[src/rtl/fb_scanout_if.sv]
// Scan-out bus bundle: BRAM read port plus the outgoing pixel stream.
//
// Handshake: the pixel stream is strict valid/ready. A pixel moves only in a
// cycle where pix_valid and pix_ready are both 1. Once pix_valid is raised,
// pix_data, pix_sof and pix_eol hold stable until that transfer happens, and
// the source never withdraws pix_valid without a transfer. The BRAM port is
// not handshaked: rd_data is valid exactly one cycle after rd_en.
interface fb_scanout_if #(
  parameter int ADDR_WIDTH = 32,
  parameter int DATA_WIDTH = 24
) ();
  logic                  rd_en;
  logic [ADDR_WIDTH-1:0] rd_addr;
  logic [DATA_WIDTH-1:0] rd_data;
  logic [DATA_WIDTH-1:0] pix_data;
  logic                  pix_valid;
  logic                  pix_ready;
  logic                  pix_sof;
  logic                  pix_eol;

  // Scan-out engine side.
  modport master (
    output rd_en, rd_addr, pix_data, pix_valid, pix_sof, pix_eol,
    input  rd_data, pix_ready
  );

  // BRAM and display side.
  modport slave (
    input  rd_en, rd_addr, pix_data, pix_valid, pix_sof, pix_eol,
    output rd_data, pix_ready
  );
endinterface

[src/rtl/fb_scanout.sv]
// Frame-buffer scan-out: reads one ping-pong BRAM half per line and streams
// the pixels to the display through a 2-entry output FIFO, tagging the first
// pixel of the frame (sof) and the last pixel of each line (eol).
module fb_scanout #(
  parameter int ADDR_WIDTH     = 32,
  parameter int DISPLAY_WIDTH  = 640,
  parameter int DISPLAY_HEIGHT = 480,
  parameter int COLORS         = 3,
  parameter int COLOR_DEPTH    = 8,
  parameter int DATA_WIDTH     = COLORS * COLOR_DEPTH
) (
  input  logic         clk,
  input  logic         rst,
  input  logic         start,
  input  logic         write_bram,
  input  logic         line_ready,
  fb_scanout_if.master bus,
  output logic         line_done,
  output logic         frame_done,
  output logic         busy,
  output logic         underrun
);

  localparam int XW = $clog2(DISPLAY_WIDTH + 1);
  localparam int YW = $clog2(DISPLAY_HEIGHT + 1);
  localparam logic [XW-1:0] X_LAST = XW'(DISPLAY_WIDTH - 1);
  localparam logic [YW-1:0] Y_LAST = YW'(DISPLAY_HEIGHT - 1);

  typedef enum logic [1:0] {IDLE, WAIT_LINE, STREAM, DRAIN} state_t;

  typedef struct packed {
    logic                  sof;
    logic                  eol;
    logic [DATA_WIDTH-1:0] data;
  } entry_t;

  state_t                state;
  logic [XW-1:0]         x;
  logic [YW-1:0]         y;
  logic [ADDR_WIDTH-1:0] base;
  logic                  line_pending;
  logic                  frame_end;

  // Read pipeline: tags travel alongside the read so they meet rd_data.
  logic                  rd_vld;
  logic                  rd_sof_q;
  logic                  rd_eol_q;

  // Output FIFO.
  entry_t                mem [2];
  logic                  wr_ptr;
  logic                  rd_ptr;
  logic [1:0]            count;

  logic                  issue;
  logic                  pop;
  logic                  push;
  logic [2:0]            outstanding;
  entry_t                head;

  // Issue decision. It counts this cycle's pop as freeing a slot, which is
  // what lets a 2-entry FIFO sustain one pixel per cycle across the
  // one-cycle BRAM latency while still never overflowing.
  always_comb begin
    head        = mem[rd_ptr];
    pop         = (count != 2'd0) && bus.pix_ready;
    push        = rd_vld;
    outstanding = {1'b0, count} + {2'b00, rd_vld} - {2'b00, pop};
    issue       = (state == STREAM) && (outstanding < 3'd2);
  end

  assign bus.rd_en     = issue;
  assign bus.rd_addr   = base + ADDR_WIDTH'(x);
  assign bus.pix_valid = (count != 2'd0);
  assign bus.pix_data  = head.data;
  assign bus.pix_sof   = head.sof & bus.pix_valid;
  assign bus.pix_eol   = head.eol & bus.pix_valid;
  assign busy          = (state != IDLE);

  // Line/frame sequencing FSM with its counters, flags and pulse outputs.
  always_ff @(posedge clk or posedge rst) begin
    if (rst) begin
      state        <= IDLE;
      x            <= '0;
      y            <= '0;
      base         <= '0;
      line_pending <= 1'b0;
      frame_end    <= 1'b0;
      line_done    <= 1'b0;
      frame_done   <= 1'b0;
      underrun     <= 1'b0;
    end else begin
      line_done  <= 1'b0;
      frame_done <= 1'b0;

      // A new line_ready wins over the clear when both land together.
      if (line_ready) begin
        line_pending <= 1'b1;
      end else if (state == WAIT_LINE && line_pending) begin
        line_pending <= 1'b0;
      end

      case (state)
        IDLE: begin
          if (start) begin
            state    <= WAIT_LINE;
            y        <= '0;
            underrun <= 1'b0;
          end
        end
        WAIT_LINE: begin
          // The display wants pixels mid-frame but no line is ready yet.
          if (y != '0 && bus.pix_ready) begin
            underrun <= 1'b1;
          end
          if (line_pending) begin
            state <= STREAM;
            base  <= write_bram ? '0 : ADDR_WIDTH'(DISPLAY_WIDTH);
            x     <= '0;
          end
        end
        STREAM: begin
          if (issue) begin
            if (x == X_LAST) begin
              state <= DRAIN;
            end else begin
              x <= x + 1'b1;
            end
          end
        end
        DRAIN: begin
          if (frame_end) begin
            frame_end  <= 1'b0;
            frame_done <= 1'b1;
            state      <= IDLE;
          end else if (pop && head.eol) begin
            line_done <= 1'b1;
            if (y == Y_LAST) begin
              frame_end <= 1'b1;
            end else begin
              y     <= y + 1'b1;
              state <= WAIT_LINE;
            end
          end
        end
        default: state <= IDLE;
      endcase
    end
  end

  // Track the read in flight and the sof/eol tags that belong to it.
  always_ff @(posedge clk or posedge rst) begin
    if (rst) begin
      rd_vld   <= 1'b0;
      rd_sof_q <= 1'b0;
      rd_eol_q <= 1'b0;
    end else begin
      rd_vld   <= issue;
      rd_sof_q <= (x == '0) && (y == '0);
      rd_eol_q <= (x == X_LAST);
    end
  end

  // Output FIFO: push returning BRAM data, pop on an accepted pixel.
  always_ff @(posedge clk or posedge rst) begin
    if (rst) begin
      for (int i = 0; i < 2; i++) begin
        mem[i] <= '0;
      end
      wr_ptr <= 1'b0;
      rd_ptr <= 1'b0;
      count  <= 2'd0;
    end else begin
      if (push) begin
        mem[wr_ptr] <= '{sof: rd_sof_q, eol: rd_eol_q, data: bus.rd_data};
        wr_ptr      <= ~wr_ptr;
      end
      if (pop) begin
        rd_ptr <= ~rd_ptr;
      end
      count <= count + {1'b0, push} - {1'b0, pop};
    end
  end

endmodule
[src/flat_wrapper.sv]
// flat-port wrapper written by rule: the top's interface ports become plain ports
module fb_scanout_flat 
#(
  parameter int ADDR_WIDTH     = 32,
  parameter int DISPLAY_WIDTH  = 640,
  parameter int DISPLAY_HEIGHT = 480,
  parameter int COLORS         = 3,
  parameter int COLOR_DEPTH    = 8,
  parameter int DATA_WIDTH     = COLORS * COLOR_DEPTH
)
  (clk, rst, start, write_bram, line_ready, line_done, frame_done, busy, underrun, bus_rd_en, bus_rd_addr, bus_pix_data, bus_pix_valid, bus_pix_sof, bus_pix_eol, bus_rd_data, bus_pix_ready);
  fb_scanout_if #(.ADDR_WIDTH(ADDR_WIDTH), .DATA_WIDTH(DATA_WIDTH)) bus_i ();
  input  logic clk;
  input  logic rst;
  input  logic start;
  input  logic write_bram;
  input  logic line_ready;
  output logic line_done;
  output logic frame_done;
  output logic busy;
  output logic underrun;
  output wire logic [$bits(bus_i.rd_en)-1:0] bus_rd_en;
  output wire logic [$bits(bus_i.rd_addr)-1:0] bus_rd_addr;
  output wire logic [$bits(bus_i.pix_data)-1:0] bus_pix_data;
  output wire logic [$bits(bus_i.pix_valid)-1:0] bus_pix_valid;
  output wire logic [$bits(bus_i.pix_sof)-1:0] bus_pix_sof;
  output wire logic [$bits(bus_i.pix_eol)-1:0] bus_pix_eol;
  input wire logic [$bits(bus_i.rd_data)-1:0] bus_rd_data;
  input wire logic [$bits(bus_i.pix_ready)-1:0] bus_pix_ready;
  assign bus_rd_en = bus_i.rd_en;
  assign bus_rd_addr = bus_i.rd_addr;
  assign bus_pix_data = bus_i.pix_data;
  assign bus_pix_valid = bus_i.pix_valid;
  assign bus_pix_sof = bus_i.pix_sof;
  assign bus_pix_eol = bus_i.pix_eol;
  assign bus_i.rd_data = bus_rd_data;
  assign bus_i.pix_ready = bus_pix_ready;
  fb_scanout #(.ADDR_WIDTH(ADDR_WIDTH), .DISPLAY_WIDTH(DISPLAY_WIDTH), .DISPLAY_HEIGHT(DISPLAY_HEIGHT), .COLORS(COLORS), .COLOR_DEPTH(COLOR_DEPTH), .DATA_WIDTH(DATA_WIDTH)) u_core (.clk(clk), .rst(rst), .start(start), .write_bram(write_bram), .line_ready(line_ready), .bus(bus_i), .line_done(line_done), .frame_done(frame_done), .busy(busy), .underrun(underrun));
endmodule
[config.mk]
export PLATFORM = asap7
export DESIGN_NAME = fb_scanout_flat
export DESIGN_NICKNAME = d
export VERILOG_FILES = /design/src/rtl/fb_scanout_if.sv /design/src/rtl/fb_scanout.sv /design/src/flat_wrapper.sv
export SDC_FILE = /design/constraint.sdc
export NUM_CORES = 1
export LEC_CHECK = 0
export BUFFER_PORTS_ARGS = -buffer_cell BUFx2_ASAP7_75t_R
export CORE_MARGIN = 1.5
export CORE_UTILIZATION = 57
export CORNER = TC
export DETAILED_ROUTE_END_ITERATION = 6
export GPL_TIMING_DRIVEN = 0
export PLACE_DENSITY_LB_ADDON = 0.1
export SETUP_SLACK_MARGIN = 15.0
export SYNTH_ARGS = -nofsm -noshare
export SYNTH_HDL_FRONTEND = slang
export SYNTH_SLANG_ARGS = --single-unit
[constraint.sdc]
# times in ps, capacitances in fF
create_clock -name clk -period 360 [get_ports clk]
set_input_delay 36 -clock clk [delete_from_list [all_inputs] [get_ports clk]]
set_output_delay 36 -clock clk [all_outputs]
set_load 5 [all_outputs]
==> results_dict.tcl, run 1 <==
set metrics [dict create \
    outcome "finished, final reports clean" \
    cts.sinks 86 \
    dpl_cell_area_um2 80.96 \
    post-route-drc-count 0 \
    syn_inst 491 \
    path_clk_slew_ps 23 \
    fin_ws_ps 31.32 \
    synth.avg_cell_area_um2 0.1389 \
    cts_root_buffer "BUFx4" \
    clockBufferDepth 2 \
    routabilityCongestion 0.5373 \
    period_needed_ps 328.7 \
    numPortBuffers 71 \
    p_leak_nw 62.62 \
    ys.flop_type "DFFASRHQNx1" \
    drv_slew 0 \
    routedWlPerCell_um 1.686 \
    max_cap_violations 0 \
    drt_first_iter_violations 140 \
    synthToLayoutAreaGrowth_pct 24.50 \
    yosysWarnings 1 \
    finalCritPeriodShare_pct 91.30 \
    fp.dieArea_um2 194.2 \
    antenna_cells 0 \
    setup_viol 0 \
    synth-seq-cells 86 \
    core_area_um2 117.8 \
    ys_types 33 \
    rows 40 \
    critPathRequiredTime_ps 405 \
    hold_path_class "in2reg" \
    grt_start_max_net_pins 40 \
    htree_levels 3 \
    worstMarginPinSlew_ps 67.80 \
    clock_latency_ps 63 \
    finClkSkew_ps 3.761 \
    grt_overflow 0 \
    cts_tree "done" \
    start_util_pct 57.88 \
    grt_pass1_vias 4709 \
    syn-cell-area_um2 68.19 \
    vdd_drop_max_uv 11110 \
    worst-path-max-fanout 8 \
    dpl.hpwl_um 988.1 \
    postRouteAntennaNets 0 \
    async_flop_share_pct 100.0 \
    fin_area_um2 84.90 \
    regArea_um2 32.60 \
    post_cts_resized 0 \
    drt-total-wl_mm 1.339 \
    dr.pass1.iters 3 \
    place_ws_ps 27.28 \
    arrival_ps 374 \
    die_w_um 13.94 \
    fin_nets 741 \
    hold_viol_final 0 \
    ios 94 \
    path_class "reg2reg" \
    via_per_inst 6.202 \
    multi_input_area_um2 28.74 \
    nFillCells 617 \
    rsz0062_at_grt "false" \
    end_kind "flop" \
    grt_usage_pct 8.562 \
    power.density_nw_per_um2 18030 \
    chipHeight_um 13.94 \
    grt_pass1_wl_mm 2.223 \
    critPathLaunchType "flop" \
    hold_ws_ps 6.474 \
    clock.fmax_ghz 3.042 \
    seq_area_frac_synth_pct 47.81 \
    num_vias 4924 \
    layout-drive-gt1-share_pct 41.04 \
    relSlewSlack_pct 78.81 \
    cts-buffers-inserted 9 \
    setup_tns_ps 0 \
]
cell type report:
cell class	count	share of cell area (%)
buffer	55	4.826
timing repair buffer	104	9.548
tap	80	2.748
tie	107	5.513
inverter	61	3.177
multi-input combinational	287	33.85
sequential	86	38.40
clock buffer	14	1.941
power breakdown:
| part | internal (W) | total [W] | switching (W) |
|---|---|---|---|
| combinational | 0.000392 | 0.000847 | 0.000455 |
| sequential | 0.000421 | 0.000512 | 0.0000915 |
| clock | 0.0000829 | 0.000171 | 0.0000877 |
path summary, 6_finish.rpt:
check | start | end | slack, ps | depth (start not counted)
worst max-delay path | u_core.x[3]$_DFFE_PP0P_ | u_core.x[7]$_DFFE_PP0P_ | 31 | 5
worst min register to register | u_core.underrun$_DFFE_PP0P_ | u_core.underrun$_DFFE_PP0P_ | 57 | 1
min in group asynchronous | rst | u_core.frame_done$_DFF_PP0_ | 11 | 4
max in group asynchronous | rst | u_core.mem[24]$_DFFE_PP0P_ | 244 | 6
worst min-delay path | line_ready | u_core.line_pending$_DFFE_PP0P_ | 6 | 3
worst max register to register | u_core.x[3]$_DFFE_PP0P_ | u_core.x[7]$_DFFE_PP0P_ | 31 | 5
worst max-delay path: stages (launching register included):
cell and delay (ps):
DFFASRHQNx1 77, OR5x1 69, OR5x1 68, AOI21x1 23, AO21x1 38, AO221x1 35
cells in the mapped netlist (2+ instances only):
master | instances | share of area (%)
OR5x1 | 4 | 0.68
OR4x1 | 3 | 0.45
NOR2x1 | 9 | 1.2
OR3x1 | 5 | 0.64
OAI21x1 | 6 | 1.0
DFFASRHQNx1 | 86 | 48
AO221x1 | 5 | 1.1
OA211x2 | 8 | 1.4
XNOR2x2 | 5 | 1.2
AO32x1 | 4 | 0.68
OAI22x1 | 5 | 1.1
INVx1 | 61 | 3.9
BUFx2 | 53 | 5.7
AND4x1 | 6 | 0.90
AND2x2 | 10 | 1.3
XOR2x2 | 2 | 0.47
OR2x2 | 7 | 0.90
AO21x1 | 14 | 1.8
NAND2x1 | 89 | 11
OA21x2 | 82 | 12
AOI21x1 | 2 | 0.34
AND3x1 | 14 | 1.8
logic make-up after synthesis:
group / after synthesis / synth area share (%)
and+or+nand+nor: 152 / 20.44
AOI/OAI and AO/OA: 128 / 20.06
buffers and inverters: 116 / 9.921
DFF: 86 / 47.81
xor gates and xnor gates: 7 / 1.646
other: 2 / 0.1283
metal layers:
layer  GRT usage [%]  vias up  routed length [um]
M7                 0        -                   0
M3             17.54      308                 677
M5             3.068        0                  59
M1                 -     1907                   -
M6                 0        0                   0
M2             18.97     2640                 474
M4             2.276       69                 128
metrics by stage:
| stage | total power, W | utilization (%) | cells |
|---|---|---|---|
| finish | 0.001530 | 72.07 | 794 |
| global route | 0.001589 | 72.07 | 794 |
| CTS | 0.001533 | 71.86 | 791 |
| detailed placement | 0.001361 | 68.73 | 749 |
| global placement | 0.001352 | 68.16 | 747 |
| floorplan | 0.001198 | - | 596 |
cells in the final DEF (no fill, tap or decap), types with 3 or more instances in the layout:
cell type    netlist  final
BUFx2             53    155
NAND2x1           89     89
DFFASRHQNx1       86     86
TIEHIx1            1     86
OA21x2            82     82
INVx1             61     60
TIELOx1            1     21
AO21x1            14     14
AND3x1            14     14
AND2x2            10     10
NOR2x1             9      9
BUFx4              0      9
OA211x2            8      8
OR2x2              7      7
OAI21x1            6      6
AND4x1             6      6
OAI22x1            5      5
XNOR2x2            5      5
OR3x1              5      5
AO221x1            5      5
OR5x1              4      4
AO32x1             4      4
OR4x1              3      3
BUFx3              1      3
flip-flops by register name (all words and copies together) (netlist names):
name,cells
u_core.mem,52
u_core.x,10
u_core.y,9
u_core.count,2
u_core.state,2
u_core.base,1
u_core.frame_done,1
u_core.frame_end,1
u_core.line_done,1
u_core.line_pending,1
u_core.push,1
u_core.rd_eol_q,1
u_core.rd_ptr,1
u_core.rd_sof_q,1
u_core.underrun,1
u_core.wr_ptr,1
what timing repair did:
item	4_1_cts	5_1_grt
endpoints found under the setup margin	0	2
hold endpoints to repair	62	1
hold buffers	28	1
setup buffers	0	2
No activity file was read; power rests on OpenSTA's default activity.
==> inputs of run 2 (changes only) <==
--- a/config.mk
+++ b/config.mk
@@ -11,7 +11,8 @@
 export CORNER = TC
 export DETAILED_ROUTE_END_ITERATION = 6
 export GPL_TIMING_DRIVEN = 0
-export PLACE_DENSITY_LB_ADDON = 0.1
+export PLACE_DENSITY_LB_ADDON = 0.08
+export REMOVE_ABC_BUFFERS = 1
 export SETUP_SLACK_MARGIN = 15.0
 export SYNTH_ARGS = -nofsm -noshare
 export SYNTH_HDL_FRONTEND = slang
==> run 2 against run 1 <==
  * Flip-flop and latch count unchanged
  * Die area unchanged
  * First-iteration DRC count down 24%
  * Via count is 4.1% lower
  * Non-clock buffer count shrank 48
  * Design area shrank 3.1%
  * Clock power is 6% higher
  * Highest routed layer unchanged
==> results_dict.tcl, run 2 (synthesized netlist as in run 1, its figures left out) <==
set metrics [dict create \
    outcome "finished, final reports clean" \
    drt_first_iter_violations 106 \
    vdd_drop_max_uv 10360 \
    multi_input_area_um2 28.74 \
    clock.fmax_ghz 2.977 \
    fp.dieArea_um2 194.2 \
    postRouteAntennaNets 0 \
    nFillCells 608 \
    num_vias 4723 \
    drt-total-wl_mm 1.241 \
    htree_levels 3 \
    grt_pass1_vias 4420 \
    die_w_um 13.94 \
    dr.pass1.iters 3 \
    critPathRequiredTime_ps 421 \
    cts_root_buffer "BUFx4" \
    rows 40 \
    numPortBuffers 72 \
    path_class "reg2reg" \
    p_leak_nw 58.65 \
    r2r_slack_ps 24 \
    hold_path_class "in2reg" \
    finalPower_w 0.001520 \
    antenna_cells 0 \
    critical_path_buf_inv_count 0 \
    max_cap_violations 0 \
    largest_registers "u_core.mem: 52 flops, u_core.x: 10 flops, u_core.y: 9 flops" \
    synthToLayoutAreaGrowth_pct 20.63 \
    routabilityCongestion 0.5319 \
    max_stage_delay_ps 75 \
    grt_usage_pct 7.775 \
    power.density_nw_per_um2 18470 \
    clockBufferDepth 2 \
    dpl.hpwl_um 889 \
    layout-drive-gt1-share_pct 36.98 \
    fin_nets 693 \
    finClkSkew_ps 3.908 \
    crit_chain "OR5x1 > OR5x1 > AND4x2 > OA211x2 > AO221x1" \
    cts-buffers-inserted 9 \
    hold_viol_final 0 \
    finalCritPeriodShare_pct 93.32 \
    worst-path-max-fanout 14 \
    final_cell_mix "102 x BUFx2, 89 x NAND2x1, 86 x DFFASRHQNx1, 86 x TIEHIx1, 82 x OA21x2" \
    cts.sinks 86 \
    end_kind "flop" \
    routedWlPerCell_um 1.659 \
    clock_latency_ps 63 \
    period_needed_ps 336.0 \
    post-route-drc-count 0 \
    critPathLaunchType "flop" \
    drv_slew 0 \
    critPathTopFamily "simple AND/OR/NAND/NOR gates" \
    placedCellCount 701 \
    path_clk_slew_ps 25 \
    crit_top_cell "OR5x1" \
    grt_overflow 0 \
    cp_slowest_cell "DFFASRHQNx1" \
    layout.cells.non_filler 748 \
    grt_start_max_net_pins 53 \
    grt_pass1_wl_mm 2.036 \
    cts_tree "done" \
    regArea_um2 32.60 \
    core_area_um2 117.8 \
    chipHeight_um 13.94 \
    largest_reg_flops 52 \
    worstMarginPinSlew_ps 241.4 \
    via_per_inst 6.314 \
    setup_viol 0 \
    post_cts_resized 0 \
    dpl_cell_area_um2 78.11 \
    relSlewSlack_pct 24.55 \
    final_common_cell "BUFx2" \
    start_util_pct 57.88 \
    ios 94 \
    setup_tns_ps 0 \
    rsz0062_at_grt "false" \
    fin_area_um2 82.26 \
    arrival_ps 397 \
    largest_register "u_core.mem" \
]
-- run 2: worst min-delay path, cell delays in order --
cell and delay, ps:
BUFx2 15, BUFx2 17, AO21x1 17
-- run 2: what timing repair did --
| action | in CTS | in global routing |
|---|---|---|
| endpoints found under the setup margin | 15 | 1 |
| hold endpoints to repair | 68 | 1 |
| setup buffers | 1 | 1 |
| hold buffers | 28 | 1 |
-- run 2: per-stage QoR --
stage / utilization, % / setup slack, ps / hold slack, ps
floorplan: - / -88.11 / 39.41
global placement: 64.74 / -118.2 / 56.69
detailed placement: 66.30 / -27.36 / 53.54
CTS: 69.69 / 20.96 / 1.176
global route: 69.83 / 20.27 / 3.009
finish: 69.83 / 24.05 / 5.083
-- run 2: worst paths after layout --
path | startpoint | endpoint | depth (start not counted)
max | u_core.x[3]$_DFFE_PP0P_ | u_core.x[6]$_DFFE_PP0P_ | 5
min | line_ready | u_core.line_pending$_DFFE_PP0P_ | 3
max reg2reg | u_core.x[3]$_DFFE_PP0P_ | u_core.x[6]$_DFFE_PP0P_ | 5
min reg2reg | u_core.underrun$_DFFE_PP0P_ | u_core.underrun$_DFFE_PP0P_ | 1
max in group asynchronous | rst | u_core.x[6]$_DFFE_PP0P_ | 5
min in group asynchronous | rst | u_core.mem[39]$_DFFE_PP0P_ | 4
-- run 2: power by group --
| part | leakage, nW | internal, W | switching [W] |
|---|---|---|---|
| Sequential | 15.5 | 0.000421 | 0.0000920 |
| Combinational | 40.8 | 0.000387 | 0.000438 |
| Clock | 2.32 | 0.0000893 | 0.0000929 |
-- run 2: area by class of cell --
cell class                 count  area share [%]
sequential                    86           39.63
multi-input combinational    287           34.93
timing repair buffer         111           11.36
tie                          107           5.689
inverter                      61           3.279
tap                           80           2.836
clock buffer                  14           2.091
clock inverter                 2          0.1772
-- run 2: layer usage --
| metal | global-route usage, % | up-vias | wire (um) |
|---|---|---|---|
| M1 | - | 1814 | - |
| M2 | 17.48 | 2569 | 461 |
| M3 | 15.36 | 277 | 612 |
| M4 | 2.724 | 63 | 116 |
| M5 | 2.609 | 0 | 50 |
| M6 | 0 | 0 | 0 |
| M7 | 0 | - | 0 |
==> inputs of run 3 (changes only) <==
--- a/config.mk
+++ b/config.mk
@@ -6,6 +6,7 @@
 export NUM_CORES = 1
 export LEC_CHECK = 0
 export BUFFER_PORTS_ARGS = -buffer_cell BUFx2_ASAP7_75t_R
+export CORE_ASPECT_RATIO = 0.9
 export CORE_MARGIN = 1.5
 export CORE_UTILIZATION = 57
 export CORNER = TC
==> run 3 against run 2 <==
  * First-iteration DRC count decreased by 36%
  * Sequential share of layout area is 0.16 points higher
  * Critical path depth unchanged
  * Global-route usage grew 0.13 points
  * Sequential power barely moved
  * Design area decreased by 0.41%
  * Register-to-register slack barely moved
  * Worst hold slack improved by 0.95 ps
  * Total power decreased by 0.15%
  * Final cell count decreased by 0.40%
  * Die area about the same
==> results_dict.tcl, run 3 (synthesized netlist as in run 1, its figures left out) <==
set metrics [dict create \
    path_clk_slew_ps 25 \
    clockBufferDepth 2 \
    ios 94 \
    dpl.hpwl_um 887.1 \
    hold_ws_ps 6.033 \
    clock.fmax_ghz 2.972 \
    r2r_slack_ps 23 \
    holdPathStages 4 \
    post-route-drc-count 0 \
    critPathLaunchType "flop" \
    finClkSkew_ps 4.122 \
    fp.dieArea_um2 194.3 \
    path_class "reg2reg" \
    cts_tree "done" \
    largest_register "u_core.mem" \
    largest_registers "u_core.mem: 52 flops, u_core.x: 10 flops, u_core.y: 9 flops" \
    hold_path_class "in2reg" \
    max_stage_delay_ps 74 \
    cts_root_buffer "BUFx4" \
    cts-buffers-inserted 9 \
    nFillCells 613 \
    final_cell_mix "102 x BUFx2, 89 x NAND2x1, 86 x DFFASRHQNx1, 86 x TIEHIx1, 82 x OA21x2" \
    power.density_nw_per_um2 18520 \
    synthToLayoutAreaGrowth_pct 20.14 \
    drt-total-wl_mm 1.240 \
    largest_reg_flops 52 \
    finalPower_w 0.001517 \
    cts.sinks 86 \
    hold_viol_final 0 \
    finalCritPeriodShare_pct 93.48 \
    layout.cells.non_filler 745 \
    end_kind "flop" \
    grt_overflow 0 \
    postRouteAntennaNets 0 \
    grt_pass1_vias 4398 \
    hold_end "u_core.base[7]$_DFFE_PP0P_" \
    dr.pass1.iters 2 \
    placedCellCount 695 \
    grt_start_max_net_pins 53 \
    outcome "finished, final reports clean" \
    regToRegStartpoint "u_core.x[4]$_DFFE_PP0P_" \
    fin_nets 697 \
    core_area_um2 114.9 \
    chipHeight_um 13.38 \
    relSlewSlack_pct 23.76 \
    routedWlPerCell_um 1.664 \
    layout-drive-gt1-share_pct 37.26 \
    critPathRequiredTime_ps 420 \
    arrival_ps 397 \
    routabilityCongestion 0.5242 \
    num_vias 4795 \
    p_leak_nw 58.27 \
    reg2reg_depth 5 \
    crit_chain "OR5x1 > OR5x1 > AND4x2 > OA211x2 > AO221x1" \
    rows 37 \
    worst-path-max-fanout 14 \
    crit_top_cell "OR5x1" \
    numPortBuffers 72 \
    max_cap_violations 0 \
    grt_usage_pct 7.902 \
    reg2reg_to "u_core.x[6]$_DFFE_PP0P_" \
    setup_viol 0 \
    vdd_drop_max_uv 4962 \
    period_needed_ps 336.5 \
    cp_slowest_cell "DFFASRHQNx1" \
    start_util_pct 59.35 \
    drv_slew 0 \
    antenna_cells 0 \
    rsz0062_at_grt "false" \
    htree_levels 3 \
    final_common_cell "BUFx2" \
    die_w_um 14.53 \
    clock_latency_ps 65 \
    via_per_inst 6.436 \
    grt_pass1_wl_mm 2.044 \
    drt_first_iter_violations 68 \
    min_from "write_bram" \
    setup_tns_ps 0 \
    worstMarginPinSlew_ps 244.0 \
]
-- run 3: changes by cell type in the layout (fill, tap and decap cells not counted), sizes merged --
cell,before,now
INV,63,64
BUF,125,127
-- run 3: what timing repair did --
action,4_1_cts,5_1_grt
gates resized for setup,0,0
hold buffers,28,1
setup buffers,2,4
pin swaps,0,1
endpoints found under the hold margin,86,1
endpoints found under the setup margin,12,4
-- run 3: worst max-delay path by stage --
stage                               from                      end
5_1_grt          u_core.x[4]$_DFFE_PP0P_  u_core.x[6]$_DFFE_PP0P_
4_1_cts          u_core.x[3]$_DFFE_PP0P_  u_core.x[6]$_DFFE_PP0P_
3_3_place_gp   u_core.rd_ptr$_DFFE_PP0P_  u_core.y[2]$_DFFE_PP0P_
6_report         u_core.x[4]$_DFFE_PP0P_  u_core.x[6]$_DFFE_PP0P_
2_1_floorplan  u_core.rd_ptr$_DFFE_PP0P_  u_core.y[2]$_DFFE_PP0P_
3_5_place_dp   u_core.rd_ptr$_DFFE_PP0P_  u_core.y[2]$_DFFE_PP0P_
-- run 3: layout make-up --
type	count	area [um2]	share of cell area, %
flip-flops and latches	86	32.60	39.79
multi-input cells	287	28.74	35.08
repair buffers	115	9.462	11.55
tie cells	107	4.680	5.713
inverters	61	2.697	3.292
well taps	74	2.158	2.634
clock buffers	12	1.371	1.673
clock inverters	3	0.2187	0.2670
-- run 3: critical path: cells and delay by family, from the launching register on --
family,cells,cell delay (ps)
AOI/OAI and AO/OA,2,76
and+or+nand+nor,3,180
DFF,1,74
-- run 3: power by group --
| part | leakage (nW) | switching, W | total, W | internal, W |
|---|---|---|---|---|
| registers | 15.5 | 0.0000912 | 0.000512 | 0.000421 |
| logic | 40.8 | 0.000444 | 0.000840 | 0.000395 |
| clock network | 1.92 | 0.0000939 | 0.000166 | 0.0000720 |
-- run 3: metal layers --
metal  up-vias  track usage (%)  wire length [um]  share of wire [%]
M1        1820                -                 -                  -
M7           -                0                 0                  0
M6           0                0                 0                  0
M2        2638            17.23               460                 37
M3         277            15.61               611                 49
M4          60            3.555               115                9.3
M5           0            2.430                51                4.1
-- run 3: stage by stage --
stage / setup WS (ps) / instance area [um2] / util, %
3_5_place_dp: -2.116 / 77.70 / 67.62
3_3_place_gp: -116.6 / 76.09 / 66.22
6_report: 23.49 / 81.93 / 71.30
4_1_cts: 17.68 / 81.50 / 70.93
5_1_grt: 16.75 / 81.93 / 71.30
2_1_floorplan: -88.11 / 68.69 / -
